--- src/rtl/ram_rd_burst.sv ---
// ram_rd_burst: burst read engine for a 1R1W RAM with a credit-checked output FIFO.
// Build option: define RAM_RD_BURST_STAT_EN to add the stall_cnt output (saturating stall counter).
// Ports:
//   clk, rst                      clock, asynchronous active-high reset
//   cmd_valid/cmd_ready           burst command handshake (cmd_addr start, cmd_len word count, 0 = no-op)
//   ram_re/ram_raddr/ram_rdata    RAM read port, rdata valid RD_LAT cycles after re
//   dout_valid/dout_ready         output word stream (dout_data, dout_last on final word)
//   stall_cnt                     cycles with dout_valid && !dout_ready (option only)
module ram_rd_burst #(
    parameter int NWORDS = 1024,
    parameter int WORDSZ = 32,
    parameter int ADDRSZ = 10,
    parameter int RD_LAT = 1
) (
    input  logic              clk,
    input  logic              rst,
    input  logic              cmd_valid,
    output logic              cmd_ready,
    input  logic [ADDRSZ-1:0] cmd_addr,
    input  logic [ADDRSZ:0]   cmd_len,
    output logic              ram_re,
    output logic [ADDRSZ-1:0] ram_raddr,
    input  logic [WORDSZ-1:0] ram_rdata,
    output logic              dout_valid,
    input  logic              dout_ready,
    output logic [WORDSZ-1:0] dout_data,
    output logic              dout_last
`ifdef RAM_RD_BURST_STAT_EN
    ,
    output logic [31:0]       stall_cnt
`endif
);
    localparam int BUF_DEPTH = RD_LAT + 1;
    localparam int PW = $clog2(BUF_DEPTH);
    localparam int CW = 4;
    localparam logic [ADDRSZ:0] ONE = 1;

    typedef enum logic {IDLE, BURST} state_t;

    state_t            state_q, state_d;
    logic [ADDRSZ-1:0] addr_q, addr_d;
    logic [ADDRSZ:0]   rem_q, rem_d;
    logic [RD_LAT-1:0] pv_q, pv_d, pl_q, pl_d;
    logic [WORDSZ:0]   buf_q [BUF_DEPTH];
    logic [PW-1:0]     wp_q, wp_d, rp_q, rp_d;
    logic [CW-1:0]     cnt_q, cnt_d, inflight;
    logic              push, pop;

    function automatic logic [PW-1:0] nxt(input logic [PW-1:0] p);
        return (p == PW'(BUF_DEPTH - 1)) ? '0 : p + PW'(1);
    endfunction

    always_comb begin
        inflight = '0;
        for (int i = 0; i < RD_LAT; i++) inflight = inflight + CW'(pv_q[i]);
    end

    assign pop        = dout_valid && dout_ready;
    assign push       = pv_q[RD_LAT-1];
    assign cmd_ready  = state_q == IDLE;
    assign ram_raddr  = addr_q;
    // Every issued read owns a buffer slot; a same-cycle pop frees one immediately.
    assign ram_re     = state_q == BURST && (inflight + cnt_q - CW'(pop)) < CW'(BUF_DEPTH);
    assign dout_valid = cnt_q != '0;
    assign {dout_last, dout_data} = buf_q[rp_q];

    always_comb begin
        state_d = state_q;
        addr_d  = addr_q;
        rem_d   = rem_q;
        if (state_q == IDLE && cmd_valid && cmd_len != '0) begin
            state_d = BURST;
            addr_d  = cmd_addr;
            rem_d   = cmd_len;
        end else if (ram_re) begin
            addr_d  = (addr_q == ADDRSZ'(NWORDS - 1)) ? '0 : addr_q + ADDRSZ'(1);
            rem_d   = rem_q - ONE;
            state_d = (rem_q == ONE) ? IDLE : BURST;
        end
        // Tag pipe tracks which returning RAM cycles carry real words.
        pv_d    = pv_q;
        pl_d    = pl_q;
        pv_d[0] = ram_re;
        pl_d[0] = ram_re && rem_q == ONE;
        for (int i = 1; i < RD_LAT; i++) begin
            pv_d[i] = pv_q[i-1];
            pl_d[i] = pl_q[i-1];
        end
        wp_d  = push ? nxt(wp_q) : wp_q;
        rp_d  = pop ? nxt(rp_q) : rp_q;
        cnt_d = cnt_q + CW'(push) - CW'(pop);
    end

    always_ff @(posedge clk or posedge rst) begin
        if (rst) begin
            state_q <= IDLE;
            addr_q  <= '0;
            rem_q   <= '0;
            pv_q    <= '0;
            pl_q    <= '0;
            wp_q    <= '0;
            rp_q    <= '0;
            cnt_q   <= '0;
            for (int i = 0; i < BUF_DEPTH; i++) buf_q[i] <= '0;
        end else begin
            state_q <= state_d;
            addr_q  <= addr_d;
            rem_q   <= rem_d;
            pv_q    <= pv_d;
            pl_q    <= pl_d;
            wp_q    <= wp_d;
            rp_q    <= rp_d;
            cnt_q   <= cnt_d;
            if (push) buf_q[wp_q] <= {pl_q[RD_LAT-1], ram_rdata};
        end
    end

    overflow_chk: assert property (@(posedge clk) disable iff (rst) !(push && !pop && cnt_q == CW'(BUF_DEPTH)));

`ifdef RAM_RD_BURST_STAT_EN
    logic [31:0] stall_q, stall_d;

    assign stall_d   = (dout_valid && !dout_ready && stall_q != '1) ? stall_q + 32'd1 : stall_q;
    assign stall_cnt = stall_q;

    always_ff @(posedge clk or posedge rst) begin
        if (rst) stall_q <= '0;
        else     stall_q <= stall_d;
    end
`endif
endmodule
--- config.mk ---
export PLATFORM = ihp-sg13g2
export DESIGN_NAME = ram_rd_burst
export DESIGN_NICKNAME = d
export VERILOG_FILES = /design/src/rtl/ram_rd_burst.sv
export SDC_FILE = /design/constraint.sdc
export NUM_CORES = 1
export LEC_CHECK = 0
export ABC_AREA = 0
export BUFFER_PORTS_ARGS = -buffer_cell sg13g2_buf_2
export CORE_UTILIZATION = 40
export DETAILED_ROUTE_END_ITERATION = 16
export GPL_TIMING_DRIVEN = 0
export PLACE_DENSITY_LB_ADDON = 0.05
export SETUP_SLACK_MARGIN = 0.02
export SLEW_MARGIN = 20
export SYNTH_ARGS = -nofsm -noshare
export SYNTH_HDL_FRONTEND = slang
export SYNTH_SLANG_ARGS = --single-unit
--- constraint.sdc ---
create_clock -name clk -period 6.9 [get_ports clk]
set_clock_uncertainty 0.2 [all_clocks]
set_input_delay 1.38 -clock clk [delete_from_list [all_inputs] [get_ports clk]]
set_output_delay 1.38 -clock clk [all_outputs]
set_load 0.05 [all_outputs]
== After elaboration in Yosys (flattened, before gate mapping) ==
Cells that the tools add are included.
Word-level totals
  register bits: 96
  input port bits: 57
  output and inout port bits: 46
  word-level logic and storage cells: 50
Cells by class
  add/sub/neg operators: 6
  magnitude comparators: 4
  equality and inequality tests: 2
  mux-type cells: 16
  bitwise gates (word level): 3
  reductions and logical operators: 9
Operator list (count)
  $mux 33: 4
  $bwmux 66: 1
  $demux 33 s1: 1
  $mux 10: 3
  $mux 11: 2
  $eq 11x1->1 const B: 1
  $reduce_bool 11->1: 1
  $sub 11x1->11 const B: 1
  $add 10x1->10 const B: 1
  $eq 10x10->1 const B: 1
  $logic_and 1x1->1: 6
  $mux 1: 5
  $add 4x1->4: 1
  $ge 2x2->1 const B: 2
  $lt 4x2->1 const B: 1
  $not 1->2: 2
  $reduce_bool 4->1: 1
  $sub 4x1->4: 1
  $add 1x1->1 const B: 2
  $lt 2x1->1 const B: 1
  $reduce_bool 2->1: 1
  $not 1->1: 1

== Longest topological paths before layout ==
Gate-level depths: netlist of run 1.
  depth after elaboration: 7
  gate-level depth with buffers: 8

== Least setup slack after synthesis of run 1 ==
OpenSTA, ideal clock, no wires.
  kind: input to output
  start point: input port dout_ready
  end point: output port ram_re
  arrival time: 2.277 ns
  required time: 5.320 ns
  setup slack: 3.043 ns
  stages: 6
  cells stage by stage: nand2b_2 > a22oi_1 > nand4_1 > buf_4 > buf_8 > nor2_1
Between the ends
  cells in the longest elaborated chain, start to end: 4
RTL lines
  from (decl): line 25  | input logic dout_ready,
  $logic_and 1x1->1: line 58  | assign pop = dout_valid && dout_ready;
  $sub 4x1->4: line 63  | assign ram_re = state_q == BURST && (inflight + cnt_q - CW'(pop)) < CW'(BUF_DEPTH);
  $lt 4x2->1: line 63
  $logic_and 1x1->1: line 63
  to (decl): line 21  | output logic ram_re,
Every way passes these cells.

== Worst setup path after layout of run 1 ==
Same ends and word-level chain as after synthesis.

==> results.txt, run 1 <==
----------------------------------------------------
[Yosys]
  Top area cells in the synthesized netlist ... dfrbpq_1 (52%), mux2_1 (20%), nand4_1 (3.1%), a21oi_1 (3.1%), o21ai_1 (2.4%)
  Seq/Total Area, Yosys ... 0.517
  Top flip-flop cell by instance count after synthesis ... dfrbpq_1
  Number of nets in the synthesized netlist ... 517
  Dominant cell type by area after synthesis ... dfrbpq_1
  Number of register bits inferred by synthesis ... 96
  Fraction of post-synthesis cell area in the top cell type by area ... 0.517
  Synth Cell Area ... 9100 um2
  Gate Count Post-Synth ... 460
  Count leader, synth ... mux2_1
  Cell variety after synth ... 32
  Yosys warnings ... 1
  Synthesized area per cell ... 19.8 um2
  Synth cell count leaders ... mux2_1 (100), dfrbpq_1 (96), a21oi_1 (31), nand4_1 (26)

[Power and ir drop]
  Pwr/cell area ... 260 nW/um2
  Worst supply voltage drop on vdd ... 2290 uV
  Leakage dissipation ... 771 nW

[Layout]
  Area growth from synthesis to final layout ... 21.9%
  Share of final-layout standard cells stronger than drive strength 1 ... 0.226
  Number of diodes added for antenna fixing ... 0
  Register area ... 4700 um2
  Footprint of the multi-input gates ... 3820 um2
  Fill cell total of the finished layout ... 1240
  Net count of the finished layout ... 682
  Core utilization of the finished layout ... 0.501

[Floorplan]
  I/O pins ... 103
  Die height ... 186 um
  Initial Utilization ... 0.411
  Inserted tap cell count ... 0
  Total die area ... 34500 um2
  Standard-cell rows ... 39
  Core area ... 22100 um2
  Width of the die ... 186 um

[Setup path]
  Crit. End Element ... output port
  Critical Setup Path Class ... in2out
  Library cell contributing the largest single delay on the critical path ... buf_2
  Data arrival time of the critical path ... 2660 ps
  Most used cell along the critical path ... buf_2
  Crit path cell chain ... buf_2 -> nand2b_2 -> a22oi_1 -> nand4_1 -> buf_4 -> buf_8 -> buf_1 -> nor2_1 -> buf_2
  Worst R2R Path Depth ... 8
  Highest net fanout along the worst path ... 8
  Startpoint type of the worst setup path ... input pin
  CP required ... 5320 ps
  Peak per-stage delay on the critical path ... 190 ps

[Worst hold path]
  Number of instances on the worst hold path ... 1
  Class of the tightest hold or removal check ... reg2reg

[STA]
  RSZ-0062 raised after global routing ... false
  Transition time at the pin with the least slew margin ... 298 ps
  Max-fanout violation count ... 1
  Final Hold Vio Count ... 0
  Time the worst path needs with I/O delays and setup ... 4240 ps
  Period utilisation layout ... 0.614
  Setup Viol. Count Final ... 0
  Number of max-slew violations in the final report ... 0
  Maximum clock rate ... 0.236 GHz
  Relative slew margins ... 0.881
  Sum of negative setup slack ... 0 ps

[Clock tree]
  Hold buffer count at CTS ... 0
  PostCTS Resize Cnt ... 0
  Clock Root Buffer ... buf_8
  CTS HTree Levels ... 4
  Sink Count ... 96
  Clk Latency, worst-skew pair ... 300 ps
  Total clock buffers created by CTS ... 17
  Clock Path Buffers ... 2
  Clk pin slew, worst setup/hold paths ... 30 ps
  Postcts setup bufs ... 0
  Clock tree from TritonCTS ... built

[Run status]
  Status ... finished with violations
  Failing checks ... max-fanout violations

[GRT]
  First-pass GRT wire length ... 31200 um
  Vias in the first global route ... 4418
  Largest net degree at the start of global routing ... 17
  Aggregate global routing overflow ... 0
  Number of antenna violations at the first check in global routing ... 0
  GRT Total Usage ... 0.0813

[Placed design]
  Placed wire-length estimate after detailed placement ... 15300 um
  Placer congestion estimate ... 0.517
  Number of port buffers ... 102

[Routing]
  Total via count in the routed design ... 4093
  Via density ... 6.57
  Router iterations before antenna repair ... 4
  Drt initial violations ... 310
  DRC errors left ... 0
  Final routed wirelength across all metal layers ... 20100 um
  Routed wire per std cell ... 32.2 um
  Antenna-violating nets left ... 0

[Job]
  Max-cap violation count ... 0

----------------------------------------------------
## per-stage QoR
stage | power, mW | area (um2) | instances | hold WS (ps) | worst slack, ps
2_1_floorplan | 2.06 | 9100 | 460 | 63.7 | 3040
3_3_place_gp | 2.35 | 10000 | 562 | 75.4 | 2710
3_5_place_dp | 2.38 | 10300 | 606 | 89.1 | 2670
4_1_cts | 2.91 | 11100 | 623 | 97.1 | 2660
5_1_grt | 3.03 | 11100 | 623 | 106 | 2550
6_report | 2.88 | 11100 | 623 | 96.0 | 2660
## critical path, delay by kind of cell
family | cells | cell delay (ps)
buf+inv | 5 | 650
simple gates | 3 | 450
compound gates | 1 | 170
## where the power goes
group | switching [mW] | total [mW] | internal (mW)
Sequential | 0.0898 | 1.17 | 1.08
Combinational | 0.672 | 1.20 | 0.529
Clock | 0.165 | 0.512 | 0.347
## area by class of cell
class	instances	share of cell area
sequential	96	0.424
multi-input combinational	302	0.344
timing repair buffer	146	0.112
clock buffer	17	0.0676
buffer	38	0.0404
inverter	24	0.0118
## final timing paths
path,from,slack (ps),endpoint
min reg2reg,wp_q$_DFFE_PP0P_,100,wp_q$_DFFE_PP0P_
max in group asynchronous,rst,4290,buf_q[48]$_DFFE_PP0P_
min in group asynchronous,rst,1440,rem_q[5]$_DFFE_PP0P_
max,dout_ready,2660,ram_re
min,wp_q$_DFFE_PP0P_,100,wp_q$_DFFE_PP0P_
max reg2reg,cnt_q[0]$_DFF_PP0_,5170,ram_raddr[4]$_DFFE_PP0P_
## logic make-up (layout without fill, tap and decap cells)
logic type,after synthesis,after routing,share of synthesized area
xor gates and xnor gates,4,4,0.00638
AOI/OAI and AO/OA,71,71,0.0792
and+or+nand+nor,127,127,0.135
muxes,100,100,0.199
buffers and inverters,62,225,0.0636
DFF,96,96,0.517
## layout by cell type (no fill, tap or decap), types with 5 or more instances in the layout
cell | Yosys | final
buf_1 | 21 | 65
nor2_1 | 12 | 12
nand2_1 | 23 | 23
nor3_1 | 12 | 12
nor4_1 | 5 | 5
and2_1 | 8 | 8
mux2_1 | 100 | 100
inv_1 | 24 | 24
nand4_1 | 26 | 26
a21oi_1 | 31 | 31
nand3_1 | 21 | 21
buf_16 | 1 | 17
o21ai_1 | 24 | 24
buf_8 | 5 | 6
dfrbpq_1 | 96 | 96
buf_4 | 6 | 6
a221oi_1 | 11 | 11
buf_2 | 5 | 107
## registers in the layout, indices dropped and copies added, names as in the netlist
signal / cells
buf_q: 66
rem_q: 11
ram_raddr: 10
cnt_q: 4
pl_q: 1
push: 1
rp_q: 1
state_q: 1
wp_q: 1
## layer usage
metal / GRT usage / part of all wire / vias to the layer above / routed length [um]
Metal1: - / - / 2076 / -
Metal2: 0.192 / 0.49 / 1902 / 9790
Metal3: 0.137 / 0.48 / 115 / 9550
Metal4: 0.00143 / 0.037 / 0 / 734
Metal5: 0 / 0 / - / 0
Note: power is estimated with default switching activity, not from simulation.
==> run 2: changes to the inputs <==
- ABC_AREA: 0 -> 1
- clock period: 6.9 -> 4.04 ns (I/O delays scaled with it)
==> run 2 against run 1 <==
Effect of this change:
- the run still ends with max-fanout violations unresolved
- combinational power up 49%
- core utilization increased by 0.62 points
- final cell count is 12% higher
- hold slack worse by 11 ps
- clock power grew 71%
- first-iteration DRC count is 44% lower
- critical path depth increased by 2
- total power rose by 64%
- flip-flop and latch count stayed put
- global-route usage is 0.47 points lower
- worst setup slack lost 1700 ps
- sequential share of layout area is 1.4 points higher
- critical endpoint unchanged
==> results.txt, run 2 <==
----------------------------------------------------
[Run status]
  Status ... finished with violations
  Failing checks ... max-fanout violations

[Job]
  Max-cap violation count ... 0

[Floorplan]
  Inserted tap cell count ... 0
  Standard-cell rows ... 38
  I/O pins ... 103
  Die height ... 183 um
  Core area ... 21200 um2
  Width of the die ... 183 um
  Initial Utilization ... 0.413
  Total die area ... 33400 um2

[Yosys]
  Fraction of synthesized area in multiplexers ... 0.0685
  Fraction of the mapped netlist area in simple logic gates ... 0.199
  Combinational family with the most area after synthesis ... simple AND/OR/NAND/NOR gates
  Number of register bits inferred by synthesis ... 96
  Fraction of post-synthesis cell area in the top cell type by area ... 0.538
  Synth cell count leaders ... nand2_1 (127), dfrbpq_1 (96), o21ai_1 (77), inv_1 (54)
  Dominant cell type by area after synthesis ... dfrbpq_1
  Top flip-flop cell by instance count after synthesis ... dfrbpq_1
  Cell variety after synth ... 29
  Count leader, synth ... nand2_1
  Top area cells in the synthesized netlist ... dfrbpq_1 (54%), nand2_1 (11%), o21ai_1 (8.0%), mux2_1 (6.8%), nand3_1 (3.4%)
  Fraction of the mapped netlist area in compound gates ... 0.104
  Synthesized area per cell ... 16.3 um2
  Number of nets in the synthesized netlist ... 595
  Gate Count Post-Synth ... 538
  XOR/XNOR Fraction of Synth Area ... 0.0216
  Synth Cell Area ... 8750 um2
  Seq/Total Area, Yosys ... 0.538
  Yosys warnings ... 1

[Routing]
  Routed wire per std cell ... 26.6 um
  Antenna-violating nets left ... 0
  DRC errors left ... 0
  Via density ... 5.73
  Final routed wirelength across all metal layers ... 18600 um
  Total via count in the routed design ... 4010
  Drt initial violations ... 173
  Router iterations before antenna repair ... 4

[Power and ir drop]
  Switch share ... 0.327
  Pwr/cell area ... 441 nW/um2
  Clock network fraction of design power ... 0.185
  Worst supply voltage drop on vdd ... 7340 uV
  Combinational Power Share ... 0.379
  Switching power total ... 1.55 mW
  Leakage dissipation ... 716 nW
  Internal power ... 3.18 mW
  Portion of total power attributed to sequential cells ... 0.436

[STA]
  Max-fanout violation count ... 1
  Time the worst path needs with I/O delays and setup ... 3060 ps
  RSZ-0062 raised after global routing ... false
  Transition time at the pin with the least slew margin ... 276 ps
  Maximum clock rate ... 0.326 GHz
  Relative slew margins ... 0.890
  Sum of negative setup slack ... 0 ps
  Final Hold Vio Count ... 0
  Post-layout worst setup margin ... 976 ps
  Period utilisation layout ... 0.758
  Setup Viol. Count Final ... 0
  Number of max-slew violations in the final report ... 0

[Clock tree]
  Sink Count ... 96
  Hold buffer count at CTS ... 0
  Clk pin slew, worst setup/hold paths ... 30 ps
  CTS HTree Levels ... 4
  Clock Root Buffer ... buf_8
  Clock tree from TritonCTS ... built
  Total clock buffers created by CTS ... 17
  Clk Latency, worst-skew pair ... 290 ps
  Clock Path Buffers ... 2
  PostCTS Resize Cnt ... 0
  Postcts setup bufs ... 0

[Placed design]
  Worst setup timing slack at the placement stage ... 948 ps
  Placer congestion estimate ... 0.494
  Cell Area, Placed ... 9980 um2
  Placed wire-length estimate after detailed placement ... 14800 um
  Number of port buffers ... 102

[Layout]
  Net count of the finished layout ... 759
  Register ranked first by flip-flop count ... buf_q
  Post-route standard cell area excluding fillers ... 10700 um2
  Share of final-layout standard cells stronger than drive strength 1 ... 0.214
  Most used cells in the layout excluding fill and tap cells ... nand2_1 (127), buf_2 (104), dfrbpq_1 (96)
  Max reg flops ... 66
  Area growth from synthesis to final layout ... 22.7%
  Most common cell after layout, fill and taps aside ... nand2_1
  Number of diodes added for antenna fixing ... 0

[Setup path]
  Peak per-stage delay on the critical path ... 190 ps
  Library cell contributing the largest single delay on the critical path ... nand4_1
  Critical Setup Path Class ... in2out
  Crit. End Element ... output port
  Data arrival time of the critical path ... 2060 ps
  CP required ... 3030 ps
  Startpoint type of the worst setup path ... input pin
  Highest net fanout along the worst path ... 8
  Crit path cell chain ... buf_2 -> nand4_1 -> nand2_2 -> xnor2_1 -> nor2_1 -> nor2b_2 -> nand2_2 -> buf_4 -> buf_1 -> inv_1 -> buf_2

[GRT]
  Vias in the first global route ... 4327
  First-pass GRT wire length ... 28900 um
  Number of antenna violations at the first check in global routing ... 0
  GRT Total Usage ... 0.0766
  Largest net degree at the start of global routing ... 17
  Aggregate global routing overflow ... 0

[Worst hold path]
  Class of the tightest hold or removal check ... reg2reg

----------------------------------------------------
-- run 2: area by class of cell --
class / instances / area [um2]
multi-input combinational: 356 / 3440
clock buffer: 17 / 749
fill: 1247 / 10400
sequential: 96 / 4700
inverter: 55 / 301
timing repair buffer: 145 / 1240
buffer: 31 / 299
-- run 2: critical path, delay by kind of cell --
family | cells | cell delay [ps]
simple gates | 5 | 580
xor+xnor | 1 | 90
buf+inv | 5 | 580
-- run 2: logic make-up after synthesis --
group,after synthesis
mux,33
compound gates,98
flops,96
buf+inv,86
xor+xnor,13
simple gates,212
-- run 2: final timing paths --
kind                                             from                       end  slack (ps)  cells after the start
worst min register to register  buf_q[49]$_DFFE_PP0P_     buf_q[49]$_DFFE_PP0P_          90                      2
max in group asynchronous                         rst            pl_q$_DFF_PP0_        2360                      5
worst min-delay path            buf_q[49]$_DFFE_PP0P_     buf_q[49]$_DFFE_PP0P_          90                      2
min in group asynchronous                         rst  ram_raddr[0]$_DFFE_PP0P_         970                      4
worst max-delay path                       dout_ready                    ram_re         980                     11
worst max register to register     cnt_q[0]$_DFF_PP0_  ram_raddr[8]$_DFFE_PP0P_        2250                     13
-- run 2: power groups by stage --
stage               registers, mW  logic, mW  clock network (mW)
floorplan                    2.10       1.27                   0
global placement             2.07       1.75                   0
detailed placement           2.07       1.81                   0
CTS                          2.07       1.81               0.886
global route                 2.10       1.95               0.920
finish                       2.06       1.79               0.873
-- run 2: metal layers --
metal	vias up	GRT usage	wire (um)	part of all wire
Metal5	-	0	0	0
Metal4	0	0	212	0.011
Metal3	40	0.121	8260	0.44
Metal2	1810	0.194	10200	0.55
Metal1	2160	-	-	-
-- run 2: stage by stage --
step	util	total power, mW	instances	hold slack (ps)
CTS	0.507	4.77	700	90.3
global placement	0.457	3.82	640	76.3
global route	0.507	4.97	700	100
finish	0.507	4.73	700	85.5
floorplan	-	3.36	538	63.7
detailed placement	0.472	3.89	683	81.4
